## src/rtl/ctrl_pkg.sv

```systemverilog
// Shared encodings for the execution-stage hazard/flush controller.
// The state encoding is visible on the State port, so the values are fixed.
package ctrl_pkg;

    typedef enum logic [1:0] {
        ST_INIT  = 2'd0,
        ST_RUN   = 2'd1,
        ST_FLUSH = 2'd2
    } state_t;

    localparam logic [4:0] REG_ZERO = 5'd0;

endpackage

```

## src/rtl/ex_hazard_ctrl_raw_match.sv

```systemverilog
// One source register compared against the X/M/W destinations.
// Register zero is hard-wired, so it can never be a RAW dependency.
module raw_match
    import ctrl_pkg::*;
(
    input  logic [4:0] src_i,
    input  logic [4:0] rd_x_i,
    input  logic       wr_x_i,
    input  logic [4:0] rd_m_i,
    input  logic       wr_m_i,
    input  logic [4:0] rd_w_i,
    input  logic       wr_w_i,
    output logic       hit_o
);

    logic hit_x, hit_m, hit_w;

    assign hit_x = wr_x_i && (src_i == rd_x_i);
    assign hit_m = wr_m_i && (src_i == rd_m_i);
    assign hit_w = wr_w_i && (src_i == rd_w_i);

    assign hit_o = (src_i != REG_ZERO) && (hit_x || hit_m || hit_w);

endmodule

```

## src/rtl/ex_hazard_ctrl.sv

```systemverilog
// Execution-stage sequencing: stalls decode on RAW hazards (no forwarding)
// and runs a fixed-length flush after a taken branch.
module ex_hazard_ctrl
    import ctrl_pkg::*;
#(
    parameter int FLUSH_CYCLES = 2,
    parameter int CNT_W        = 16
) (
    input  logic             clk,
    input  logic             rst,
    input  logic             FD_Valid,
    input  logic [4:0]       FD_RS,
    input  logic [4:0]       FD_RT,
    input  logic             FD_UsesRT,
    input  logic [4:0]       DX_RD,
    input  logic             DX_RegWrite,
    input  logic [4:0]       XM_RD,
    input  logic             XM_RegWrite,
    input  logic [4:0]       MW_RD,
    input  logic             MW_RegWrite,
    input  logic             XF_Branch,
    output logic             Stall,
    output logic             Bubble,
    output logic             Flush,
    output logic [1:0]       State,
    output logic [CNT_W-1:0] StallCnt,
    output logic [CNT_W-1:0] FlushCnt
);

    // The branch cycle itself is the first flush cycle, hence the -2.
    localparam logic [2:0] RELOAD = 3'((FLUSH_CYCLES > 1) ? (FLUSH_CYCLES - 2) : 0);

    state_t           state_q;
    logic [2:0]       fcnt_q;
    logic [CNT_W-1:0] stall_cnt_q;
    logic [CNT_W-1:0] flush_cnt_q;

    logic rs_hit, rt_hit, hazard;

    raw_match u_rs_match (
        .src_i  (FD_RS),
        .rd_x_i (DX_RD),
        .wr_x_i (DX_RegWrite),
        .rd_m_i (XM_RD),
        .wr_m_i (XM_RegWrite),
        .rd_w_i (MW_RD),
        .wr_w_i (MW_RegWrite),
        .hit_o  (rs_hit)
    );

    raw_match u_rt_match (
        .src_i  (FD_RT),
        .rd_x_i (DX_RD),
        .wr_x_i (DX_RegWrite),
        .rd_m_i (XM_RD),
        .wr_m_i (XM_RegWrite),
        .rd_w_i (MW_RD),
        .wr_w_i (MW_RegWrite),
        .hit_o  (rt_hit)
    );

    assign hazard = FD_Valid && (rs_hit || (FD_UsesRT && rt_hit));

    always_comb begin
        Stall  = 1'b0;
        Bubble = 1'b0;
        Flush  = 1'b0;
        case (state_q)
            ST_RUN: begin
                // A taken branch makes the stalled decode instruction wrong-path.
                if (XF_Branch) begin
                    Flush  = 1'b1;
                    Bubble = 1'b1;
                end else if (hazard) begin
                    Stall  = 1'b1;
                    Bubble = 1'b1;
                end
            end
            ST_FLUSH: begin
                Flush  = 1'b1;
                Bubble = 1'b1;
            end
            default: ;
        endcase
    end

    always_ff @(posedge clk) begin
        if (!rst) begin
            state_q     <= ST_INIT;
            fcnt_q      <= 3'd0;
            stall_cnt_q <= '0;
            flush_cnt_q <= '0;
        end else begin
            case (state_q)
                ST_INIT: state_q <= ST_RUN;
                ST_RUN: begin
                    if (XF_Branch) begin
                        if (flush_cnt_q != '1) flush_cnt_q <= flush_cnt_q + 1'b1;
                        if (FLUSH_CYCLES > 1) begin
                            state_q <= ST_FLUSH;
                            fcnt_q  <= RELOAD;
                        end
                    end else if (hazard) begin
                        if (stall_cnt_q != '1) stall_cnt_q <= stall_cnt_q + 1'b1;
                    end
                end
                ST_FLUSH: begin
                    if (XF_Branch) begin
                        fcnt_q <= RELOAD;
                        if (flush_cnt_q != '1) flush_cnt_q <= flush_cnt_q + 1'b1;
                    end else if (fcnt_q == 3'd0) begin
                        state_q <= ST_RUN;
                    end else begin
                        fcnt_q <= fcnt_q - 3'd1;
                    end
                end
                default: state_q <= ST_INIT;
            endcase
        end
    end

    assign State    = state_q;
    assign StallCnt = stall_cnt_q;
    assign FlushCnt = flush_cnt_q;

endmodule

```

## config.mk

```make
export PLATFORM = asap7
export DESIGN_NAME = ex_hazard_ctrl
export DESIGN_NICKNAME = d
export VERILOG_FILES = /design/src/rtl/ctrl_pkg.sv /design/src/rtl/ex_hazard_ctrl_raw_match.sv /design/src/rtl/ex_hazard_ctrl.sv
export SDC_FILE = /design/constraint.sdc
export NUM_CORES = 1
export LEC_CHECK = 0
export ABC_AREA = 0
export ABC_CLOCK_PERIOD_IN_PS = 247
export BUFFER_PORTS_ARGS = -buffer_cell BUFx3_ASAP7_75t_R
export CORE_ASPECT_RATIO = 1.1
export CORE_MARGIN = 2
export CORE_UTILIZATION = 49
export CORNER = BC
export CTS_CLUSTER_DIAMETER = 8
export DETAILED_ROUTE_END_ITERATION = 6
export GPL_TIMING_DRIVEN = 0
export PLACE_DENSITY = 0.84
export SLEW_MARGIN = 20
export SYNTH_ARGS = -nofsm -noshare
export SYNTH_HDL_FRONTEND = slang
export SYNTH_SLANG_ARGS = --single-unit
```

## constraint.sdc

```tcl
# times in ps, capacitances in fF
create_clock -name clk -period 247 [get_ports clk]
set_input_delay 0 -clock clk [delete_from_list [all_inputs] [get_ports clk]]
set_output_delay 0 -clock clk [all_outputs]
set_load 10 [all_outputs]
```

==> results of run 1 <==
## layer usage
layer	vias up	global-route usage
M2	1368	0.1124
M7	-	0
M6	0	0
M5	0	0.01788
M1	1070	-
M4	29	0.03437
M3	121	0.1204
## per-stage QoR
stage | instances | TNS [ps] | util
final | 421 | 0 | 0.6636
after floorplan | 271 | 0 | -
after global placement | 400 | -27.19 | 0.6329
after global routing | 421 | -1.176 | 0.6636
after CTS | 415 | 0 | 0.6554
after detailed placement | 400 | -33.00 | 0.6329
## power breakdown
part | switching, uW | internal (uW) | total (uW)
Sequential | 2.10 | 227 | 229
Clock | 77.6 | 87.0 | 165
Combinational | 44.2 | 59.5 | 104
Total | 124 | 373 | 497
## flip-flops by register name, indices dropped and copies added, names as in the netlist
signal / count
FlushCnt: 16
StallCnt: 16
fcnt_q: 3
State: 2
## repair_timing
action                     4_1_cts  5_1_grt
setup buffers                    3        6
hold buffers                     4        0
pin swaps                        0        4
cloned                           0        0
gates resized for setup          1        1
setup endpoints to repair        8        8
hold endpoints to repair        17        0
## tightest hold or removal path, cell delays in order
cell and delay (ps):
BUFx2_ASAP7_75t_R 11, BUFx3_ASAP7_75t_R 16, OA211x2_ASAP7_75t_R 27
## layout by cell type, fill, tap and decap left out, types with 5 or more instances in the layout
master and instances:
AND3x1_ASAP7_75t_R 16, DFFHQNx1_ASAP7_75t_R 36, OA21x2_ASAP7_75t_R 5, AND4x1_ASAP7_75t_R 5
AO21x1_ASAP7_75t_R 13, OR4x1_ASAP7_75t_R 10, AND2x2_ASAP7_75t_R 21, NAND2x1_ASAP7_75t_R 15
INVx1_ASAP7_75t_R 45, XNOR2x2_ASAP7_75t_R 35, OAI21x1_ASAP7_75t_R 9, OR3x1_ASAP7_75t_R 5
OA211x2_ASAP7_75t_R 12, NOR2x1_ASAP7_75t_R 6, BUFx2_ASAP7_75t_R 15, BUFx3_ASAP7_75t_R 78
AND3x2_ASAP7_75t_R 7
## cell usage after synthesis, drive strengths merged
master  number
AND2        21
AND3        23
AND4         6
AND5         2
AO21        13
AO22         1
AOI21        2
AOI211       1
BUF          8
DFFHQN      37
INV         45
NAND2       16
NAND3        1
NOR2         6
OA21         5
OA211       12
OAI21        9
OAI22        1
OR2          4
OR3          8
OR4         10
OR5          3
XNOR2       36
XOR2         1
## kinds of logic after synthesis
logic type                after synthesis
and+or+nand+nor                       100
buffers and inverters                  53
DFF                                    37
AOI/OAI and AO/OA                      44
xor gates and xnor gates               37
## layout make-up
| type | instances | area [sq um] | share of cell area |
|---|---|---|---|
| plain buffers | 8 | 0.8019 | 0.01844 |
| clock buffers | 8 | 0.9040 | 0.02078 |
| inverters | 45 | 1.968 | 0.04526 |
| multi-input cells | 181 | 20.27 | 0.4660 |
| flip-flops and latches | 37 | 10.80 | 0.2484 |
| well taps | 62 | 1.808 | 0.04157 |
| repair buffers | 80 | 6.940 | 0.1596 |
## worst paths after layout
kind	startpoint	to	slack, ps	depth (start not counted)
hold reg to reg	FlushCnt[15]$_SDFFE_PN0P_	FlushCnt[15]$_SDFFE_PN0P_	38	1
hold / removal	rst	FlushCnt[11]$_SDFFE_PN0P_	2	3
setup / recovery	FlushCnt[3]$_SDFFE_PN0P_	FlushCnt[11]$_SDFFE_PN0P_	5	7
setup reg to reg	FlushCnt[3]$_SDFFE_PN0P_	FlushCnt[11]$_SDFFE_PN0P_	5	7
==> impl.org, run 1 <==
** Synthesis
- The area fraction in compound gates after synthesis came to 0.1414.
- The number of nets handed over by synthesis was 304.
- After synthesis the cells add up to 33.81 sq um.
- Cell types occupying the most area after synthesis :: DFFHQNx1_ASAP7_75t_R (32%), XNOR2x2_ASAP7_75t_R (17%), INVx1_ASAP7_75t_R (5.8%)
- Of the total synthesized cell area, the portion taken by AND, OR, NAND and NOR gates is 0.2816.
- The share of synthesized area in the top cell type comes to 0.3191.
- A synthesized cell averages 0.1248 sq um.
- Post-Synthesis Cells :: 271
- Yosys top cell by area :: DFFHQNx1_ASAP7_75t_R
- For this run, the number of Yosys warnings is 1.
- Post-synth cell types :: 33
- Xor and xnor area share after synthesis :: 0.1759
- Of the total synthesized cell area, the portion taken by full adders, half adders and majority gates is 0.
- Largest family of logic cells by synthesized area :: simple AND/OR/NAND/NOR gates
- Counting flops and latches in the post-synthesis netlist gives 37.
- The share of the Yosys chip area taken by registers is 0.3191.

** Setup path
- STA classifies the critical path endpoint as a flop.
- Largest stage delay on the critical path :: 48 ps
- Peak fanout along the critical path :: 6
- Critical-path cell list :: OR4x1, OR5x1, OR3x2, OR2x6, OR3x1, NAND2x1, OA211x2
- Launching element type of the critical path :: flop
- The critical path contains buffers and inverters numbering 0 combined.
- Required time worst endpoint :: 281 ps
- The cell family contributing the most delay on the critical path is simple AND/OR/NAND/NOR gates.
- The largest individual stage delay along the critical path comes from the cell DFFHQNx1_ASAP7_75t_R.
- The setup path with the least slack is of type reg2reg.
- At the worst endpoint, the arrival time is 277 ps.

** Place
- Minimum setup slack after placement :: -5.289 ps
- Post-place instance area :: 41.48 sq um
- Routability Congestion :: 0.5538
- Post-DP HPWL :: 615.5 um
- Total of buffers placed on input and output ports :: 67

** Routing
- Using the TritonRoute via totals, the vias-per-cell ratio works out to 6.147.
- After detailed routing, the average wire length per cell comes to 1.762 um.
- After detailed routing, the M4 layer carries 89 um of wire.
- Summed over all nets, wire length on M3 after detailed routing comes to 354 um.
- Starting DRT DRC Count :: 65
- After detailed routing, the number of remaining DRC violations is 0.
- Detail Route Antenna Nets :: 0
- Post-route M2 wirelength :: 276 um
- The final layout contains routed wiring with a total length of 742 um.
- Via count of the routed design :: 2,588
- Max layer used :: M5
- The pre-antenna-repair detailed-routing pass consisted of 3 iterations.

** Final layout
- Of the cells placed in the final design, the portion with a size suffix greater than 1 is 0.5209.
- The area growth from synthesis to layout is 28.63%.
- Final design instance area without fill :: 43.49 sq um
- 0 antenna diodes ended up in the layout.
- Fill cells in the final layout number 332.
- Number of nets at the end of the flow :: 391

** Clocking
- Number of clock sinks seen by CTS :: 37
- Level count of the clock H-tree :: 2
- TritonCTS built the clock tree.
- Clock Path Buffers :: 2
- After clock tree synthesis, the clock-pin slew on the worst setup and hold paths is 27 ps.
- In this run, CTS created clock tree buffers numbering 5.
- The tree is rooted in a BUFx2_ASAP7_75t_R.
- For the worst-skew pair, the clock arrives at the later sink with an insertion delay of 40 ps.

** Timing
- Hold violation count in the final report :: 0
- Post-route clock skew :: 3.993 ps
- For the pin with the worst max-slew slack, the measured transition is 41.17 ps.
- The number of max-slew violations in the final report is 0.
- Final worst path period need :: 242.3 ps
- Final Worst Setup Slack :: 4.699 ps
- Based on the critical path, the design can be clocked at up to 4.127 GHz.
- In the finished design, the share of the clock period the worst path needs comes to 0.9810.
- Final Hold Slack :: 1.559 ps
- Final number of setup-violating endpoints :: 0
- Max_slew headroom :: 0.8713

** Status
- Result of the run :: finished clean

** GRT
- Number of global-route vias before repair :: 2,528
- In the global route stage, overall resource usage came out at 0.05854.
- The total overflow left after global routing is 0.
- The first global-routing pass estimated 1.175 mm of wire.
- Largest net degree at the start of global routing :: 12

** Floorplanning
- From left edge to right edge, the die measures 11.92 um.
- Row cnt :: 31
- Placeable Area :: 65.54 sq um
- Boundary pin count :: 70
- From bottom edge to top edge, the die measures 12.71 um.
- The initial utilization of the core area, before any placement, comes to 0.5159.
- The floorplan step defined a die boundary enclosing 151.5 sq um.

** Power and ir drop
- Leakage power :: 0.03204 uW
- Total chip power :: 497.3 uW
- Peak ir drop on the vdd network :: 4.337 mV
- For this design the ratio of total power to cell area is 11,430 mW/mm^2.

** Job
- Reported max-cap violation count :: 0

** Min path
- The tightest min-delay check is of the in2reg type.
Power figures use the tool's default switching activity.
==> run 2, diff against run 1 <==
--- a/config.mk
+++ b/config.mk
@@ -5,17 +5,18 @@
 export SDC_FILE = /design/constraint.sdc
 export NUM_CORES = 1
 export LEC_CHECK = 0
-export ABC_AREA = 0
+export ABC_AREA = 1
 export ABC_CLOCK_PERIOD_IN_PS = 247
 export BUFFER_PORTS_ARGS = -buffer_cell BUFx3_ASAP7_75t_R
 export CORE_ASPECT_RATIO = 1.1
 export CORE_MARGIN = 2
-export CORE_UTILIZATION = 49
+export CORE_UTILIZATION = 51
 export CORNER = BC
 export CTS_CLUSTER_DIAMETER = 8
 export DETAILED_ROUTE_END_ITERATION = 6
 export GPL_TIMING_DRIVEN = 0
 export PLACE_DENSITY = 0.84
+export REMOVE_ABC_BUFFERS = 1
 export SLEW_MARGIN = 20
 export SYNTH_ARGS = -nofsm -noshare
 export SYNTH_HDL_FRONTEND = slang
==> run 2 against run 1 <==
Sequential cell count is the same. Die area grew 18%. Critical path depth grew 1. Global-route usage grew 0.11 points. Sequential share of layout area shrank 5.1 points. Sequential power is essentially flat. Synthesized cell count grew 31%.
==> impl.org, run 2 <==
** Status
- Result of the run :: finished clean

** Routing
- The iteration-0 DRC count of the detailed router is 86 (+32%).
- Pre-antenna DRT Iters :: 6 (+3)
- The number of remaining DRC errors came to 0 (unchanged).
- The final antenna-violating net count was 0 (unchanged).
- The average routed wire per standard cell came to 1.707 um (-3.2%).
- Post-route M2 wirelength :: 310 um (+12%)
- The aggregate routed wire length is 867 um (+17%).
- The M3 routed wirelength is 423 um (+19%).
- Wire length on M4 :: 82 um (-7.9%)
- Via count of the routed design :: 3,116 (+20%)
- Via-per-instance ratio :: 6.134 (-0.22%)
- Max layer used :: M5

** Final layout
- Storage cell area :: 10.82 sq um (+0.14%)
- The multi-input logic area was 30.81 sq um (+52%).
- In the layout the commonest cells are BUFx3_ASAP7_75t_R (76), NOR2x1_ASAP7_75t_R (45), INVx1_ASAP7_75t_R (44).
- Leading cell type in the layout, fill and taps excluded :: BUFx3_ASAP7_75t_R
- The filler cell count came to 438 (+32%).
- Final design instance area without fill :: 54.76 sq um (+26%)
- Final antenna diode count :: 0 (unchanged)
- The number of nets in the layout was 470 (+20%).
- Compared with the post-synthesis result, the final layout area differs by 21.87%.
- The share of layout cells above drive strength 1 was 0.4292 (-0.09167).

** Synthesis
- Dominant register cell in the synthesized netlist :: DFFHQNx1_ASAP7_75t_R
- The portion of synthesized cell area occupied by the leading cell type was 0.2401 (-0.07900).
- Counting instances in the post-synthesis netlist gives the leading cell types as INVx1_ASAP7_75t_R (45), NOR2x1_ASAP7_75t_R (45), DFFHQNx1_ASAP7_75t_R (37), AOI21x1_ASAP7_75t_R (31), NAND2x1_ASAP7_75t_R (25).
- Mean area per synthesized cell :: 0.1266 sq um (+1.5%)
- The distinct cell type count of the synthesized netlist came to 35 (+6.1%).
- After synthesis, the cell types taking the most area are DFFHQNx1_ASAP7_75t_R (24%), NOR2x1_ASAP7_75t_R (8.8%), XNOR2x2_ASAP7_75t_R (8.6%).
- The flip-flop and latch count after synthesis came to 37 (unchanged).
- The total standard cell area after synthesis came to 44.94 sq um (+33%).
- The post-synthesis cell count is 355 (+31%).
- The synthesized design spends more area on one cell type than any other, namely DFFHQNx1_ASAP7_75t_R.
- Sequential share of the synthesized area :: 0.2401 (-0.07900)
- Synth warn :: 1 (unchanged)
- The proportion of register bits with asynchronous set or reset after synthesis was 0 (unchanged).

** Setup path
- The startpoint identified for the worst register-to-register timing path is FlushCnt[0]$_SDFFE_PN0P_.
- The depth of the worst register-to-register path was 8 (+1).
- CP Buf/Inv Count :: 0 (unchanged)
- The critical path is of the reg2reg type.
- The count of cell instances traversed by the critical path came to 8 (+1).
- Required time worst endpoint :: 278 ps (-3 ps)
- The maximum fanout along the worst path came to 11 (+5).
- Family with the most delay on the worst path :: simple AND/OR/NAND/NOR gates
- The worst setup path is launched from a flop.
- The worst endpoint data arrival time came to 273 ps (-3 ps).
- Largest stage delay on the critical path :: 53 ps (+5 ps)
- Critical-path cell list :: NOR2x2, AND4x1, NAND2x2, NOR2x2, AND3x4, AOI21x1, AO21x1, AOI21x1
- Type of destination of the critical path :: flop
- The slowest stage of the critical path is the DFFHQNx2_ASAP7_75t_R cell.
- The most critical setup path has its startpoint at FlushCnt[0]$_SDFFE_PN0P_.
- The critical path ends at FlushCnt[12]$_SDFFE_PN0P_.
- In this run the critical register-to-register path is captured at FlushCnt[12]$_SDFFE_PN0P_.
- Worst reg2reg setup slack :: 5 ps (about the same)

** Floorplanning
- The row count is 35 (+13%).
- Horizontal die dimension :: 12.95 um (+8.6%)
- Die Span Y :: 13.84 um (+8.9%)
- Area of the die :: 179.3 sq um (+18%)
- Starting Density :: 0.5369 (+0.02103)
- Boundary pin count :: 70 (unchanged)
- The total core area was 83.69 sq um (+28%).

** Place
- Minimum setup slack after placement :: -59.43 ps (-54.14 ps)
- Routability Congestion :: 0.5412 (-2.3%)
- The total cell area at the placement stage came to 52.05 sq um (+25%).
- Total of buffers placed on input and output ports :: 69 (+3.0%)
- The post-DP HPWL is 683.3 um (+11%).

** Job
- Reported max-cap violation count :: 0 (unchanged)

** GRT
- The overall global routing resource usage came to 0.05965 (+0.001107).
- Number of global-route vias before repair :: 3,079 (+22%)
- Largest net degree at the start of global routing :: 25 (+13)
- Overall overflow remaining after global route :: 0 (unchanged)
- The first-pass GRT wire length was 1.431 mm (+22%).

** Clocking
- Master cell of the clock root buffer :: BUFx2_ASAP7_75t_R
- The clock edge transition at the registers on the reported setup and hold paths came to 27 ps (about the same).
- The clock latency at the later pin of the worst-skew pair is 40 ps (about the same).
- TritonCTS built the clock tree.
- The number of buffers created by CTS came to 5 (unchanged).
- Number of clock sinks seen by CTS :: 37 (unchanged)
- The H-tree depth was 2 (unchanged).
- Clock Path Buffers :: 2 (unchanged)

** Timing
- Hold violation count in the final report :: 0 (unchanged)
- Final Worst Setup Slack :: 5.348 ps (+0.6493 ps)
- Setup repair after global routing could not meet its margin everywhere.
- Worst-Margin Slew :: 196.3 ps (+155.1 ps)
- The minimum clock period was 241.7 ps (-0.6493 ps).
- Final number of setup-violating endpoints :: 0 (unchanged)
- Max_slew headroom :: 0.3866 (-0.4847)
- The achievable clock frequency is 4.138 GHz (+0.27%).
- The number of max-slew violations in the final report was 0 (unchanged).
- Post-route clock skew :: 4.366 ps (+0.3726 ps)
- Fraction of the cycle the final worst path needs :: 0.9783 (-0.002629)

** Min path
- In this run the worst hold path is classified as in2reg.

** Power and ir drop
- The static leakage came to 0.03756 uW (+17%).
- The maximum vdd ir drop was 3.720 mV (-14%).
- Total power divided by cell area :: 9950 mW/mm^2 (-13%)
[run 2: changes by cell type in the layout (fill, tap and decap cells not counted), moves of 9 or more]
cell	previous run	this run
AND2x2_ASAP7_75t_R	21	11
OA211x2_ASAP7_75t_R	12	1
XNOR2x2_ASAP7_75t_R	35	24
OAI21x1_ASAP7_75t_R	9	23
XOR2x2_ASAP7_75t_R	1	22
INVx2_ASAP7_75t_R	0	10
AOI21x1_ASAP7_75t_R	2	32
NAND3x1_ASAP7_75t_R	1	23
AND3x1_ASAP7_75t_R	16	7
NOR2x1_ASAP7_75t_R	6	45
[run 2: tightest hold or removal path: stages]
cell and delay [ps]:
BUFx2_ASAP7_75t_R 10, BUFx3_ASAP7_75t_R 14, BUFx2_ASAP7_75t_R 14, OR4x1_ASAP7_75t_R 12, AOI21x1_ASAP7_75t_R 7
[run 2: power by group]
group / total [uW] / switching [uW] / internal [uW]
Sequential: 232 / 3.54 / 228
Clock: 176 / 82.6 / 93.1
Combinational: 137 / 72.7 / 64.6
[run 2: through the flow]
step           cells  hold WS [ps]  setup TNS, ps  utilization  power [uW]
3_3_place_gp     485         25.43         -781.2       0.6220       370.4
6_report         508         5.736              0       0.6544       544.9
2_1_floorplan    346        -1.249         -575.4            -       335.1
4_1_cts          501         4.601              0       0.6423       543.9
5_1_grt          508         4.996        -0.5002       0.6544       559.0
3_5_place_dp     485         25.45         -862.5       0.6220       371.6
[run 2: final cells by class]
class,count,area share
timing repair buffer,83,0.1355
tap,70,0.03727
sequential,37,0.1976
multi-input combinational,254,0.5626
clock inverter,1,0.001331
clock buffer,7,0.01677
inverter,56,0.04899
[run 2: worst min path at each step]
stage / cells after the start / from / end
5_1_grt: 5 / XF_Branch / fcnt_q[2]$_SDFFE_PN0P_
3_3_place_gp: 3 / rst / StallCnt[14]$_SDFFE_PN0P_
2_1_floorplan: 2 / rst / FlushCnt[5]$_SDFFE_PN0P_
6_report: 5 / XF_Branch / fcnt_q[2]$_SDFFE_PN0P_
4_1_cts: 5 / XF_Branch / fcnt_q[2]$_SDFFE_PN0P_
3_5_place_dp: 3 / rst / StallCnt[14]$_SDFFE_PN0P_
[run 2: what timing repair did]
action	in CTS	in global routing
pin swaps	1	3
setup buffers	2	7
endpoints found under the setup margin	29	19
resized for setup	0	9
hold buffers	5	0
cloned	1	0
hold endpoints to repair	14	0
[run 2: metal layers]
metal,vias up,global-route usage
M7,-,0
M3,131,0.1228
M2,1643,0.1196
M4,51,0.02527
M6,0,0
M5,0,0.02204
M1,1291,-
[run 2: cell families (layout without fill, tap and decap cells)]
| family | after synthesis | after routing | synth area share |
|---|---|---|---|
| AND/OR/NAND/NOR | 132 | 132 | 0.3251 |
| AO/OA/AOI/OAI | 75 | 76 | 0.1898 |
| buffers and inverters | 65 | 147 | 0.08079 |
| XOR/XNOR | 46 | 46 | 0.1642 |
| flip-flops | 37 | 37 | 0.2401 |
==> run 3, diff against run 2 <==
==> constraint.sdc (replaced) <==
# times in ps, capacitances in fF
create_clock -name clk -period 247 [get_ports clk]
set_input_delay 49.4 -clock clk [delete_from_list [all_inputs] [get_ports clk]]
set_output_delay 49.4 -clock clk [all_outputs]
set_load 10 [all_outputs]
==> run 3 against run 2 <==
Via count shrank 0.74%. Non-clock buffer count shrank 2. Wire length shrank 0.35%. Core utilization grew 0.16 points. Clock skew grew 0.21 ps. Die area is the same. Critical path type unchanged.
==> impl.org, run 3 (synthesized netlist as in run 2, its figures left out) <==
** Final layout
- The library cells used most frequently in the layout, excluding fill and tap cells, are BUFx3_ASAP7_75t_R (77), NOR2x1_ASAP7_75t_R (45), INVx1_ASAP7_75t_R (44).
- Final antenna diode count :: 0 (unchanged)
- Fill count :: 438 (unchanged)
- The final instance area came to 54.89 sq um (+0.24%).
- The number of standard cells in the layout, taps in and fillers out is 506 (-0.39%).
- Layout Area Growth over Synthesis :: 22.16%
- The number of nets in the layout came to 468 (-0.43%).
- Share of layout cells above drive strength 1 :: 0.4266 (-0.002618)
- Leading cell type in the layout, fill and taps excluded :: BUFx3_ASAP7_75t_R

** Routing
- The average via count per standard cell came to 6.113 (-0.35%).
- The amount of wire on M4 after detailed routing is 76 um (-7.3%).
- The number of remaining DRC errors came to 0 (unchanged).
- Routed wire length per instance :: 1.708 um (about the same)
- The detailed-routing wirelength on M2 came to 312 um (+0.65%).
- Via count of the routed design :: 3,093 (-0.74%)
- Detail Route Antenna Nets :: 0 (unchanged)
- DR WL M3 :: 422 um (-0.24%)
- The number of search-and-repair iterations in the first detailed-routing pass was 6 (unchanged).
- The aggregate routed wire length is 864 um (-0.35%).
- Starting DRT DRC Count :: 64 (-26%)

** Floorplanning
- The number of placed I/O pins is 70 (unchanged).
- Horizontal die dimension :: 12.95 um (unchanged)
- Placeable Area :: 83.69 sq um (unchanged)
- The area enclosed by the die boundary is 179.3 sq um (unchanged).
- Die Span Y :: 13.84 um (unchanged)
- The starting density of the core was 0.5369 (unchanged).
- The row count came to 35 (unchanged).

** Timing
- Final worst path period need :: 240.8 ps (-0.8131 ps)
- The number of max-slew violations in the final report was 0 (unchanged).
- Worst-Margin Slew :: 196.6 ps (+0.2954 ps)
- Fraction of the cycle the final worst path needs :: 0.9751 (-0.003292)
- The hold violation total from the final report was 0 (unchanged).
- The achievable clock frequency was 4.152 GHz (+0.34%).
- Post-route clock skew :: 4.576 ps (+0.2104 ps)
- Max_slew headroom :: 0.3857 (-0.0009230)
- Setup repair after global routing missed its margin :: true
- The final number of setup-violating endpoints was 0 (unchanged).

** Place
- The count of placed standard cells including taps was 485 (unchanged).
- The total cell area at the placement stage came to 52.05 sq um (unchanged).
- The routability-driven placement congestion ratio was 0.5412 (unchanged).
- Post-DP HPWL :: 683.3 um (unchanged)
- Total of buffers placed on input and output ports :: 69 (unchanged)

** Status
- Result of the run :: finished clean

** Job
- Reported max-cap violation count :: 0 (unchanged)

** Power and ir drop
- The total power density per cell area came to 9955 mW/mm^2 (about the same).
- Leakage power :: 0.03787 uW (+0.83%)
- Peak ir drop on the vdd network :: 3.715 mV (-0.13%)

** GRT
- Global-route wire length before repair :: 1.418 mm (-0.91%)
- The remaining global-route overflow was 0 (unchanged).
- The via count of the first global-routing pass came to 3,055 (-0.78%).
- The largest net degree at the start of global routing is 25 (unchanged).
- The overall global routing resource usage came to 0.05911 (-0.0005370).

** Clocking
- The number of buffers created by CTS is 5 (unchanged).
- The clock latency at the later pin of the worst-skew pair is 40 ps (about the same).
- The clock edge transition at the registers on the reported setup and hold paths was 30 ps (+2 ps).
- TritonCTS built the clock tree.
- The CTS sink count is 37 (unchanged).
- Master cell of the clock root buffer :: BUFx2_ASAP7_75t_R
- Level count of the clock H-tree :: 2 (unchanged)
- Clock Path Buffers :: 2 (unchanged)

** Setup path
- Critical path data arrival time :: 273 ps (about the same)
- STA classifies the critical path endpoint as a flop.
- Classification of the worst setup path :: reg2reg
- Launching element type of the critical path :: flop
- The maximum fanout along the worst path is 11 (unchanged).
- Required time worst endpoint :: 279 ps (about the same)

** Min path
- The min-delay analysis places its worst path in the category in2reg.
run 3: changes by cell type in the layout (fill, tap and decap cells not counted):
cell / previous run / this run
BUFx12f_ASAP7_75t_R: 1 / 2
BUFx2_ASAP7_75t_R: 10 / 5
BUFx3_ASAP7_75t_R: 76 / 77
BUFx6f_ASAP7_75t_R: 1 / 2
run 3: where the power goes:
| group | internal [uW] | switching [uW] | total, uW | leakage, uW |
|---|---|---|---|---|
| logic | 66.0 | 72.5 | 139 | 0.0309 |
| clock network | 93.1 | 83.0 | 176 | 0.000810 |
| registers | 228 | 3.51 | 232 | 0.00618 |
run 3: cell type report:
class	instances	area [sq um]	share of cell area
Multi-Input combinational cell	254	30.81	0.5612
Inverter	56	2.683	0.04887
Sequential cell	37	10.82	0.1971
Clock inverter	1	0.07290	0.001328
Tap cell	70	2.041	0.03718
Clock buffer	7	0.9185	0.01673
Timing Repair Buffer	81	7.552	0.1376
run 3: path summary, 6_finish.rpt:
kind / cells past startpoint / start / slack [ps] / endpoint
worst max-delay path: 8 / FlushCnt[0]$_SDFFE_PN0P_ / 6 / FlushCnt[12]$_SDFFE_PN0P_
worst min-delay path: 2 / rst / 31 / FlushCnt[9]$_SDFFE_PN0P_
worst max register to register: 8 / FlushCnt[0]$_SDFFE_PN0P_ / 6 / FlushCnt[12]$_SDFFE_PN0P_
worst min register to register: 1 / StallCnt[15]$_SDFFE_PN0P_ / 37 / StallCnt[15]$_SDFFE_PN0P_
run 3: through the flow:
| stage | setup WS [ps] | TNS [ps] | total power [uW] | utilization | hold slack, ps |
|---|---|---|---|---|---|
| after floorplan | -50.18 | -575.4 | 335.1 | - | 35.04 |
| after global placement | -58.25 | -853.8 | 370.4 | 0.6220 | 35.89 |
| after detailed placement | -61.51 | -933.7 | 371.6 | 0.6220 | 36.16 |
| after CTS | 1.659 | 0 | 542.2 | 0.6397 | 29.41 |
| after global routing | -0.2203 | -0.2868 | 560.1 | 0.6559 | 28.81 |
| final | 6.161 | 0 | 546.5 | 0.6559 | 30.57 |
run 3: routing by layer:
layer,up-vias,track usage,part of all wire
M1,1287,-,-
M2,1625,0.1186,0.36
M3,130,0.1220,0.49
M4,51,0.02438,0.088
M5,0,0.02204,0.061
M6,0,0,0
M7,-,0,0
run 3: what timing repair did:
action                     4_1_cts  5_1_grt
hold endpoints to repair         0        0
gates resized for setup          2       12
setup buffers                    3        9
gates cloned                     1        0
setup endpoints to repair       30       21
hold buffers                     0        0
pin swaps                        3       10
run 3: worst max-delay path, stage by stage, from the launching register on:
cell and delay, ps:
DFFHQNx2_ASAP7_75t_R 53, NOR2x2_ASAP7_75t_R 14, AND4x1_ASAP7_75t_R 35, NAND2x2_ASAP7_75t_R 16, NOR2x2_ASAP7_75t_R 16, AND3x4_ASAP7_75t_R 28
AOI21x1_ASAP7_75t_R 29, AO21x1_ASAP7_75t_R 27, AOI21x1_ASAP7_75t_R 10
